--- src/rtl/elevator_pkg.sv ---
// Shared elevator constants: floor count, debounce depth and direction codes.
package elevator_pkg;

    localparam int NUM_FLOORS = 8;
    localparam int DEB_TICKS  = 3;

    typedef enum logic [1:0] {
        DIR_NONE = 2'b00,
        DIR_UP   = 2'b01,
        DIR_DOWN = 2'b10,
        DIR_BOTH = 2'b11
    } dir_e;

    // True when the served direction releases the hall up call.
    function automatic logic serves_up(input logic [1:0] dir);
        return (dir & DIR_UP) != 2'b00;
    endfunction

    // True when the served direction releases the hall down call.
    function automatic logic serves_down(input logic [1:0] dir);
        return (dir & DIR_DOWN) != 2'b00;
    endfunction

endpackage

--- src/rtl/button_debouncer.sv ---
// One raw button: 2-flop synchronizer, tick-sampled debouncer, rising-edge press pulse.
module button_debouncer #(
    parameter int DEB_TICKS = elevator_pkg::DEB_TICKS
) (
    input  logic clk,
    input  logic rst,
    input  logic tick,
    input  logic i_btn,
    output logic o_press
);

    localparam int CW = (DEB_TICKS > 1) ? $clog2(DEB_TICKS) : 1;

    logic          r_sync1;
    logic          r_sync2;
    logic          r_level;
    logic [CW-1:0] r_cnt;

    logic w_diff;
    logic w_done;

    // A sample disagreeing with the level on the last needed tick flips the level.
    assign w_diff  = r_sync2 ^ r_level;
    assign w_done  = tick & w_diff & (r_cnt == CW'(DEB_TICKS - 1));
    // Press is the cycle in which the debounced level is about to rise.
    assign o_press = w_done & r_sync2;

    // Bring the asynchronous button into the clk domain.
    always_ff @(posedge clk or posedge rst) begin
        if (rst) begin
            r_sync1 <= 1'b0;
            r_sync2 <= 1'b0;
        end else begin
            r_sync1 <= i_btn;
            r_sync2 <= r_sync1;
        end
    end

    // Count consecutive disagreeing tick samples; any agreeing sample restarts the run.
    always_ff @(posedge clk or posedge rst) begin
        if (rst) begin
            r_level <= 1'b0;
            r_cnt   <= '0;
        end else if (tick) begin
            if (!w_diff) begin
                r_cnt <= '0;
            end else if (w_done) begin
                r_level <= r_sync2;
                r_cnt   <= '0;
            end else begin
                r_cnt <= r_cnt + 1'b1;
            end
        end
    end

endmodule

--- src/rtl/call_register.sv ---
// Elevator call register: debounces all buttons, latches hall/car calls, reports call position.
module call_register #(
    parameter int DEB_TICKS  = elevator_pkg::DEB_TICKS,
    parameter int NUM_FLOORS = elevator_pkg::NUM_FLOORS
) (
    input  logic                          clk,
    input  logic                          rst,
    input  logic                          tick,
    input  logic                          en,
    input  logic [NUM_FLOORS-1:0]         hall_up_btn,
    input  logic [NUM_FLOORS-1:0]         hall_down_btn,
    input  logic [NUM_FLOORS-1:0]         car_btn,
    input  logic [$clog2(NUM_FLOORS)-1:0] floor,
    input  logic                          serve_valid,
    input  logic [$clog2(NUM_FLOORS)-1:0] serve_floor,
    input  logic [1:0]                    serve_dir,
    output logic [NUM_FLOORS-1:0]         up,
    output logic [NUM_FLOORS-1:0]         down,
    output logic [NUM_FLOORS-1:0]         floor_btn,
    output logic                          req_above,
    output logic                          req_below,
    output logic                          req_here
);

    import elevator_pkg::*;

    // No up call exists at the top floor, no down call at the bottom floor.
    localparam logic [NUM_FLOORS-1:0] UP_MASK = {1'b0, {(NUM_FLOORS-1){1'b1}}};
    localparam logic [NUM_FLOORS-1:0] DN_MASK = {{(NUM_FLOORS-1){1'b1}}, 1'b0};

    logic [NUM_FLOORS-1:0] r_up;
    logic [NUM_FLOORS-1:0] r_down;
    logic [NUM_FLOORS-1:0] r_car;

    logic [NUM_FLOORS-1:0] w_press_up;
    logic [NUM_FLOORS-1:0] w_press_dn;
    logic [NUM_FLOORS-1:0] w_press_car;
    logic [NUM_FLOORS-1:0] w_serve_sel;
    logic [NUM_FLOORS-1:0] w_clr_up;
    logic [NUM_FLOORS-1:0] w_clr_dn;
    logic [NUM_FLOORS-1:0] w_clr_car;
    logic [NUM_FLOORS-1:0] w_any;
    logic                  w_above;
    logic                  w_below;
    logic                  w_here;

    genvar gi;
    generate
        for (gi = 0; gi < NUM_FLOORS; gi++) begin : g_btn
            button_debouncer #(.DEB_TICKS(DEB_TICKS)) u_up (
                .clk(clk), .rst(rst), .tick(tick),
                .i_btn(hall_up_btn[gi]), .o_press(w_press_up[gi])
            );
            button_debouncer #(.DEB_TICKS(DEB_TICKS)) u_dn (
                .clk(clk), .rst(rst), .tick(tick),
                .i_btn(hall_down_btn[gi]), .o_press(w_press_dn[gi])
            );
            button_debouncer #(.DEB_TICKS(DEB_TICKS)) u_car (
                .clk(clk), .rst(rst), .tick(tick),
                .i_btn(car_btn[gi]), .o_press(w_press_car[gi])
            );
        end
    endgenerate

    // Clears for the floor being served; a car call always goes, hall calls per direction.
    assign w_serve_sel = serve_valid ? (NUM_FLOORS'(1) << serve_floor) : '0;
    assign w_clr_car   = w_serve_sel;
    assign w_clr_up    = serves_up(serve_dir)   ? w_serve_sel : '0;
    assign w_clr_dn    = serves_down(serve_dir) ? w_serve_sel : '0;

    // Latch calls: sets accumulate, clears beat sets, disable empties everything.
    always_ff @(posedge clk or posedge rst) begin
        if (rst) begin
            r_up   <= '0;
            r_down <= '0;
            r_car  <= '0;
        end else if (!en) begin
            r_up   <= '0;
            r_down <= '0;
            r_car  <= '0;
        end else begin
            r_up   <= (r_up   | w_press_up)  & ~w_clr_up  & UP_MASK;
            r_down <= (r_down | w_press_dn)  & ~w_clr_dn  & DN_MASK;
            r_car  <= (r_car  | w_press_car) & ~w_clr_car;
        end
    end

    assign w_any = r_up | r_down | r_car;

    // Locate pending calls relative to the car's current floor.
    always_comb begin
        w_above = 1'b0;
        w_below = 1'b0;
        w_here  = 1'b0;
        for (int i = 0; i < NUM_FLOORS; i++) begin
            if (w_any[i]) begin
                if (i > int'(floor))  w_above = 1'b1;
                if (i < int'(floor))  w_below = 1'b1;
                if (i == int'(floor)) w_here  = 1'b1;
            end
        end
    end

    assign up        = r_up;
    assign down      = r_down;
    assign floor_btn = r_car;
    assign req_above = w_above;
    assign req_below = w_below;
    assign req_here  = w_here;

endmodule

--- config.mk ---
export PLATFORM = ihp-sg13g2
export DESIGN_NAME = call_register
export DESIGN_NICKNAME = d
export VERILOG_FILES = /design/src/rtl/elevator_pkg.sv /design/src/rtl/button_debouncer.sv /design/src/rtl/call_register.sv
export SDC_FILE = /design/constraint.sdc
export NUM_CORES = 1
export LEC_CHECK = 0
export BUFFER_PORTS_ARGS = -buffer_cell sg13g2_buf_4
export CELL_PAD_IN_SITES_DETAIL_PLACEMENT = 1
export CELL_PAD_IN_SITES_GLOBAL_PLACEMENT = 2
export CORE_MARGIN = 22
export CORE_UTILIZATION = 35
export CTS_CLUSTER_SIZE = 7
export DETAILED_ROUTE_END_ITERATION = 7
export PLACE_DENSITY = 0.76
export SLEW_MARGIN = 25
export SYNTH_ARGS = -nofsm -noshare
export SYNTH_HDL_FRONTEND = slang
export SYNTH_SLANG_ARGS = --single-unit
--- constraint.sdc ---
create_clock -name clk -period 3.05 [get_ports clk]
set_input_delay 0.305 -clock clk [delete_from_list [all_inputs] [get_ports clk]]
set_output_delay 0.305 -clock clk [all_outputs]
set_load 0.02 [all_outputs]
==> results.md, run 1 <==
* Outcome: complete, but fails checks
* Failing checks: fanout limit
* Final Max Slew Viols at 0
* Filler cells at 1835
* Hold path depth at 2
* Vias at 3972
* Num CTS Buffers at 49
* Worst Path Arrival at 1.30 ns
* Final instance area at 13100 um^2
* DRT Wirelength at 18200 um
* CP peak stage delay at 0.20 ns
* Register area share after synthesis at 62.4%
* Clock Pin Slew Worst Setup and Hold Paths at 0.03 ns
* Number of global-route vias before repair at 4299
* Max-Cap Viols at 0
* Area grow syn2layout at 26.9%
* Final min period at 1.61 ns
* Achievable Freq at 0.621 GHz
* Worst-skew pair later-pin latency at 0.37 ns
* Buffers on Ports at 59
* CTS tree: built
* R2r worst-path depth at 4
* RSZ-0062 raised after global routing: false
* WS Path Type: reg2out
* Core Area at 29200 um^2
* First-pass GRT wire length at 28500 um
* Fraction of layout cells with a size suffix above 1 at 18.8%
* Crit-path max FO at 3
* Final #Nets at 694
* CTS Root Cell: buf_8
* Final hold violation count at 0
* Final GP Congestion at 0.503
* Crit path cell chain: nor3_2 -> and2_1 -> nand3_1 -> o21ai_1 -> nand3_1 -> buf_4
* Max Clock Skew at 0.00646 ns
* CP Launch Type: register
* Drt initial violations at 113
* Antenna Cells at 0
* Initial antenna violation count at 0
* CP required at 2.74 ns
* Well Taps at 0
* Crit path max-delay cell type: dfrbpq_1
* Hold WC Path Type: in2reg
* Setup violations, final at 0
* Pre-CTS setup slack at 1.47 ns
* Die width at 216 um
* Post-route ant nets at 0
* Post-CTS Hold Buffers at 4
* Syn Inst Count at 503
* Post-CTS setup buffers at 0
* Synthesized flop and latch total at 132
* DP Area at 11300 um^2
* Die height at 216 um
* Global Route Usage Sum at 5.31%
* Distinct cells, synth at 31
* Overflow after GRT at 0
* WL/cell at 27.6 um
* Number of gates resized after cts at 0
* CTS sink cnt at 132
* Post-DP HPWL at 13600 um
* Worst VDD drop at 3050 uV
* Die Area at 46700 um^2
* Endpoint class of the critical path: output pin
* Synth warn at 1
* Most common cell on crit path: nand3_1
* Tcrit/Tclk final at 52.8%
* Clock Tree Buf Depth at 3
* Drt pass-1 iters at 4
* Setup TNS at 0 ns
* Leakage at 1060 nW
* Final setup margin at 1.44 ns
* Worst-Margin Slew at 0.276 ns
* Initial core utilization at 35.4%
* Row count at 45
* Relative slew slack at 89.0%
* Max-fanout violation count at 1
* Cell Area, Synth at 10400 um^2
* DRC at 0
* IO Pins at 64
* Vias per cell at 6.03
* CTS H-tree depth at 5
* PD cells at 464 nW/um^2
* Largest net degree at the start of global routing at 17
* Mean Syn Cell Area at 20.6 um^2
power by group:
group	internal (mW)	switching, mW	total, mW
clock	1.56	0.626	2.18
sequential	2.90	0.230	3.13
combinational	0.429	0.350	0.778
total	4.89	1.21	6.09
metrics by stage:
step | total power [mW] | hold WS (ns) | util [%] | cells
after floorplan | 3.68 | 0.184 | - | 504
after global placement | 3.84 | 0.184 | 38.5 | 584
after detailed placement | 3.91 | 0.185 | 38.5 | 584
after CTS | 6.12 | 0.000128 | 43.9 | 641
after global routing | 6.33 | 0.0877 | 45.0 | 659
final | 6.09 | 0.113 | 45.0 | 659
cells in the mapped netlist, drive strengths merged:
cell type	instances	area, um^2
a21oi	3	27.2
or2	2	18.1
nand4	5	54.4
xor2	1	14.5
nand3	25	227
and2	3	27.2
a22oi	2	21.7
mux2	36	653
a21o	3	38.1
o21ai	38	345
nor3	45	488
mux4	2	76.2
xnor2	21	305
a221oi	11	160
nand3b	14	178
tielo	1	7.26
nor2	38	276
nor2b	15	151
or3	1	12.7
nand2b	13	118
inv	55	299
buf	18	252
dfrbpq	132	6470
and3	1	12.7
nand2	18	131
final timing paths:
kind / startpoint / endpoint / slack (ns)
max in group asynchronous: rst / g_btn[5].u_car.r_sync2$_DFF_PP0_ / 1.89
setup / recovery: down[2]$_DFF_PP0_ / req_below / 1.44
min in group asynchronous: rst / g_btn[2].u_dn.r_cnt[0]$_DFFE_PP0P_ / 0.28
setup reg to reg: g_btn[2].u_dn.r_cnt[0]$_DFFE_PP0P_ / down[2]$_DFF_PP0_ / 2.25
hold reg to reg: g_btn[5].u_dn.r_sync1$_DFF_PP0_ / g_btn[5].u_dn.r_sync2$_DFF_PP0_ / 0.19
hold / removal: en / floor_btn[3]$_DFF_PP0_ / 0.11
flip-flops by register name (all words and copies together), names as in the netlist:
signal,flops
g_btn.u_dn.r_level,7
floor_btn,8
g_btn.u_up.r_sync1,7
g_btn.u_car.r_sync2,8
g_btn.u_car.r_cnt,16
g_btn.u_up.r_sync2,7
down,7
up,7
g_btn.u_up.r_cnt,14
g_btn.u_up.r_level,7
g_btn.u_car.r_level,8
g_btn.u_car.r_sync1,8
g_btn.u_dn.r_cnt,14
g_btn.u_dn.r_sync2,7
g_btn.u_dn.r_sync1,7
critical path: cells and delay by family (launching register included):
family                 cells  cell delay [ns]
and+or+nand+nor            4             0.51
DFF                        1             0.20
buffers and inverters      1             0.10
AOI/OAI and AO/OA          1             0.12
metal layers:
layer | vias to the layer above | GRT usage [%] | wire (um) | share of wire (%)
Metal2 | 1841 | 14.2 | 10800 | 60
Metal5 | - | 0 | 0 | 0
Metal3 | 12 | 7.75 | 7290 | 40
Metal1 | 2119 | - | - | -
Metal4 | 0 | 0 | 77 | 0.42
layout by cell type (no fill, tap or decap), drive strengths merged:
cell and instances:
mux4 2, xor2 1, nor2b 15, nand3 25, a221oi 11, nand4 5, o21ai 38, xnor2 21
nand2b 13, or3 1, nand2 18, and2 3, dfrbpq 132, dlygate4sd3 22, mux2 36, buf 147
a21o 3, or2 2, and3 1, inv 59, a21oi 3, nor2 38, a22oi 2, nand3b 14
tielo 2, nor3 45
area by class of cell:
cell class                      instances  area, um^2  area share (%)
Clock buffer                           49        1500            11.4
Clock inverter                          4        21.8           0.166
Inverter                               55         299            2.28
Multi-Input combinational cell        297        3330            25.4
Sequential cell                       132        6470            49.2
Tie cell                                2        14.5           0.110
Timing Repair Buffer                  120        1500            11.4
cells by family after synthesis:
kind of cell / synth area share, %
DFF: 62.4
xor gates and xnor gates: 3.08
AOI/OAI and AO/OA: 5.71
other: 0.0701
and+or+nand+nor: 16.3
muxes: 7.04
buffers and inverters: 5.32
Note: power is estimated with default switching activity, not from simulation.
==> inputs of run 2 (changes only) <==
==> constraint.sdc (replaced) <==
create_clock -name clk -period 1.7 [get_ports clk]
set_input_delay 0.17 -clock clk [delete_from_list [all_inputs] [get_ports clk]]
set_output_delay 0.17 -clock clk [all_outputs]
set_load 0.02 [all_outputs]
==> run 2 against run 1 <==
Compared with the run above:
- the flow still finishes with violations (fanout limit)
- routed wire length rose by 1.0%
- via count fell by 0.50%
- final cell count increased by 0.91%
- highest routed layer unchanged
- clock skew down 0.0023 ns
- sequential cell count stayed put
- critical path depth did not move
- design area grew 0.61%
- worst hold slack got worse by 0.098 ns
- count of clock-buffer cells in the layout is the same
- register-to-register slack worse by 1.3 ns
- power is 79% higher
==> results.md, run 2 (same netlist as run 1, synthesis figures left out) <==
* Outcome: complete, but fails checks (unchanged)
* Failing checks: fanout limit (unchanged)
* Final core occ at 45.2% (was 45.0%)
* Worst-Margin Slew at 0.283 ns (was 0.276 ns)
* Endpoint class of the critical path: output pin (unchanged)
* Well Taps at 0 (unchanged)
* Final GP Congestion at 0.495 (was 0.503)
* R2r worst-path depth at 4 (unchanged)
* Worst Path Arrival at 1.29 ns (was 1.30 ns)
* Reg2Reg Launch Point: g_btn[5].u_car.r_cnt[0]$_DFFE_PP0P_ (was g_btn[2].u_dn.r_cnt[0]$_DFFE_PP0P_)
* Hold path depth at 3 (was 2)
* CP Launch Type: register (unchanged)
* CP peak stage delay at 0.21 ns (was 0.20 ns)
* Number of global-route vias before repair at 4407 (was 4299)
* Worst-skew pair later-pin latency at 0.37 ns (about the same)
* Metal4 WL post-DR at 44 um (was 77 um)
* Final min period at 1.46 ns
* CP required at 1.53 ns (was 2.74 ns)
* Final #Nets at 700 (was 694)
* Row count at 45 (unchanged)
* Clock Pin Slew Worst Setup and Hold Paths at 0.03 ns (about the same)
* CTS tree: built (unchanged)
* Placed Cells incl. Taps at 588 (was 584)
* Final Max Slew Viols at 0 (unchanged)
* Leakage at 1060 nW (about the same)
* DRC at 0 (unchanged)
* Number of gates resized after cts at 0 (unchanged)
* Worst R2R End: floor_btn[5]$_DFF_PP0_ (was down[2]$_DFF_PP0_)
* First-pass GRT wire length at 29200 um (was 28500 um)
* Achievable Freq at 0.683 GHz
* DP Area at 11300 um^2 (about the same)
* IO Pins at 64 (unchanged)
* Post-DP HPWL at 13600 um (about the same)
* Hold WC Path Type: in2reg (unchanged)
* Core Area at 29200 um^2 (unchanged)
* Biggest regs: g_btn.u_car.r_cnt x16, g_btn.u_up.r_cnt x14, g_btn.u_dn.r_cnt x14 (unchanged)
* Area grow syn2layout at 27.6% (was 26.9%)
* RSZ-0062 raised after global routing: false (unchanged)
* CTS Root Cell: buf_8 (unchanged)
* Initial antenna violation count at 0 (unchanged)
* Clock Tree Buf Depth at 3 (unchanged)
* Worst min-delay path startpoint: tick (was en)
* CTS sink cnt at 132 (unchanged)
* Fraction of layout cells with a size suffix above 1 at 18.9% (was 18.8%)
* Post-route ant nets at 0 (unchanged)
* Tcrit/Tclk final at 86.1%
* Post-CTS setup buffers at 0 (unchanged)
* Final hold slack at 0.0152 ns (was 0.113 ns)
* Metal3 routed WL at 7410 um (was 7290 um)
* Most common cell after layout, fill and taps aside: dfrbpq_1 (unchanged)
* DR top layer: Metal4 (unchanged)
* Die width at 216 um (unchanged)
* Max-fanout violation count at 1 (unchanged)
* Crit path cell chain: nor3_2 -> and2_1 -> nand3_1 -> o21ai_1 -> nand3_1 -> buf_4 (unchanged)
* Setup TNS at 0 ns (unchanged)
* Final hold violation count at 0 (unchanged)
* Setup violations, final at 0 (unchanged)
* Antenna Cells at 0 (unchanged)
* Drt initial violations at 137 (was 113)
* Number of flip-flops under the largest register name at 16 (unchanged)
* Max Clock Skew at 0.00414 ns (was 0.00646 ns)
* DRT Wirelength at 18400 um (was 18200 um)
* Drt pass-1 iters at 4 (unchanged)
* Vias per cell at 5.94 (was 6.03)
* WS Path Type: reg2out (unchanged)
* Final instance area at 13200 um^2 (was 13100 um^2)
* Most frequent cells in the layout: dfrbpq_1 (132), buf_4 (59), inv_1 (58) (was dfrbpq_1 (132), inv_1 (59), buf_4 (59))
* PD cells at 826 nW/um^2 (was 464 nW/um^2)
* Post-CTS Hold Buffers at 23 (was 4)
* Fin cells at 665 (was 659)
* Vias at 3952 (was 3972)
* WL/cell at 27.6 um (about the same)
* Max-Cap Viols at 0 (unchanged)
* Buffers on Ports at 59 (unchanged)
* Num CTS Buffers at 49 (unchanged)
* Global Route Usage Sum at 5.42% (was 5.31%)
* CTS H-tree depth at 5 (unchanged)
* Initial core utilization at 35.4% (unchanged)
* Largest Register: g_btn.u_car.r_cnt (unchanged)
* Die Area at 46700 um^2 (unchanged)
* Largest net degree at the start of global routing at 17 (unchanged)
* Hold EP: g_btn[6].u_dn.r_cnt[1]$_DFFE_PP0P_ (was floor_btn[3]$_DFF_PP0_)
* Flop2flop setup slack at 0.91 ns (was 2.25 ns)
* Crit-path max FO at 3 (unchanged)
* Overflow after GRT at 0 (unchanged)
* Most common cell on crit path: nand3_1 (unchanged)
* Worst VDD drop at 4640 uV (was 3050 uV)
* Relative slew slack at 88.7% (was 89.0%)
* Crit path max-delay cell type: dfrbpq_1 (unchanged)
* Metal2 wire length at 10900 um (was 10800 um)
* Die height at 216 um (unchanged)
==> run 2: cell count changes in the layout (fill, tap and decap cells not counted) <==
cell,before,now
buf_8,33,34
buf_1,38,41
inv_1,59,58
dlygate4sd3_1,22,24
inv_2,0,1
==> run 2: worst max-delay path: cells and delay by family, from the launching register on <==
| kind | cells | cell delay [ns] |
|---|---|---|
| AOI/OAI and AO/OA | 1 | 0.12 |
| buffers and inverters | 1 | 0.11 |
| DFF | 1 | 0.21 |
| and+or+nand+nor | 4 | 0.50 |
==> run 2: routing by layer <==
metal	global-route usage [%]	vias up
Metal1	-	2135
Metal2	14.5	1808
Metal3	7.95	9
Metal4	0	0
Metal5	0	-
==> run 2: power by group <==
group	total (mW)	internal, mW	switching [mW]
logic	1.40	0.775	0.622
registers	5.62	5.21	0.411
clock network	3.90	2.79	1.11
==> run 2: worst max-delay path by stage <==
stage,depth (start not counted),to,slack (ns),start
global route,6,req_below,0.1,up[3]$_DFF_PP0_
CTS,6,req_below,0.19,up[3]$_DFF_PP0_
finish,6,req_below,0.24,up[3]$_DFF_PP0_
detailed placement,6,floor_btn[3]$_DFF_PP0_,0.48,tick
floorplan,1,down[1]$_DFF_PP0_,0.17,rst
global placement,6,floor_btn[3]$_DFF_PP0_,0.50,tick
==> run 2: final cells by class <==
class	count	area (um^2)
clock buffer	49	1500
clock inverter	4	21.8
fill	1836	16000
inverter	55	301
multi-input combinational	297	3330
sequential	132	6470
tie	2	14.5
timing repair buffer	126	1580
==> run 2: metrics by stage <==
step	power, mW	setup WS [ns]
after floorplan	6.59	0.168
after global placement	6.89	0.502
after detailed placement	7.01	0.481
after CTS	11.0	0.189
after global routing	11.4	0.0958
final	10.9	0.237
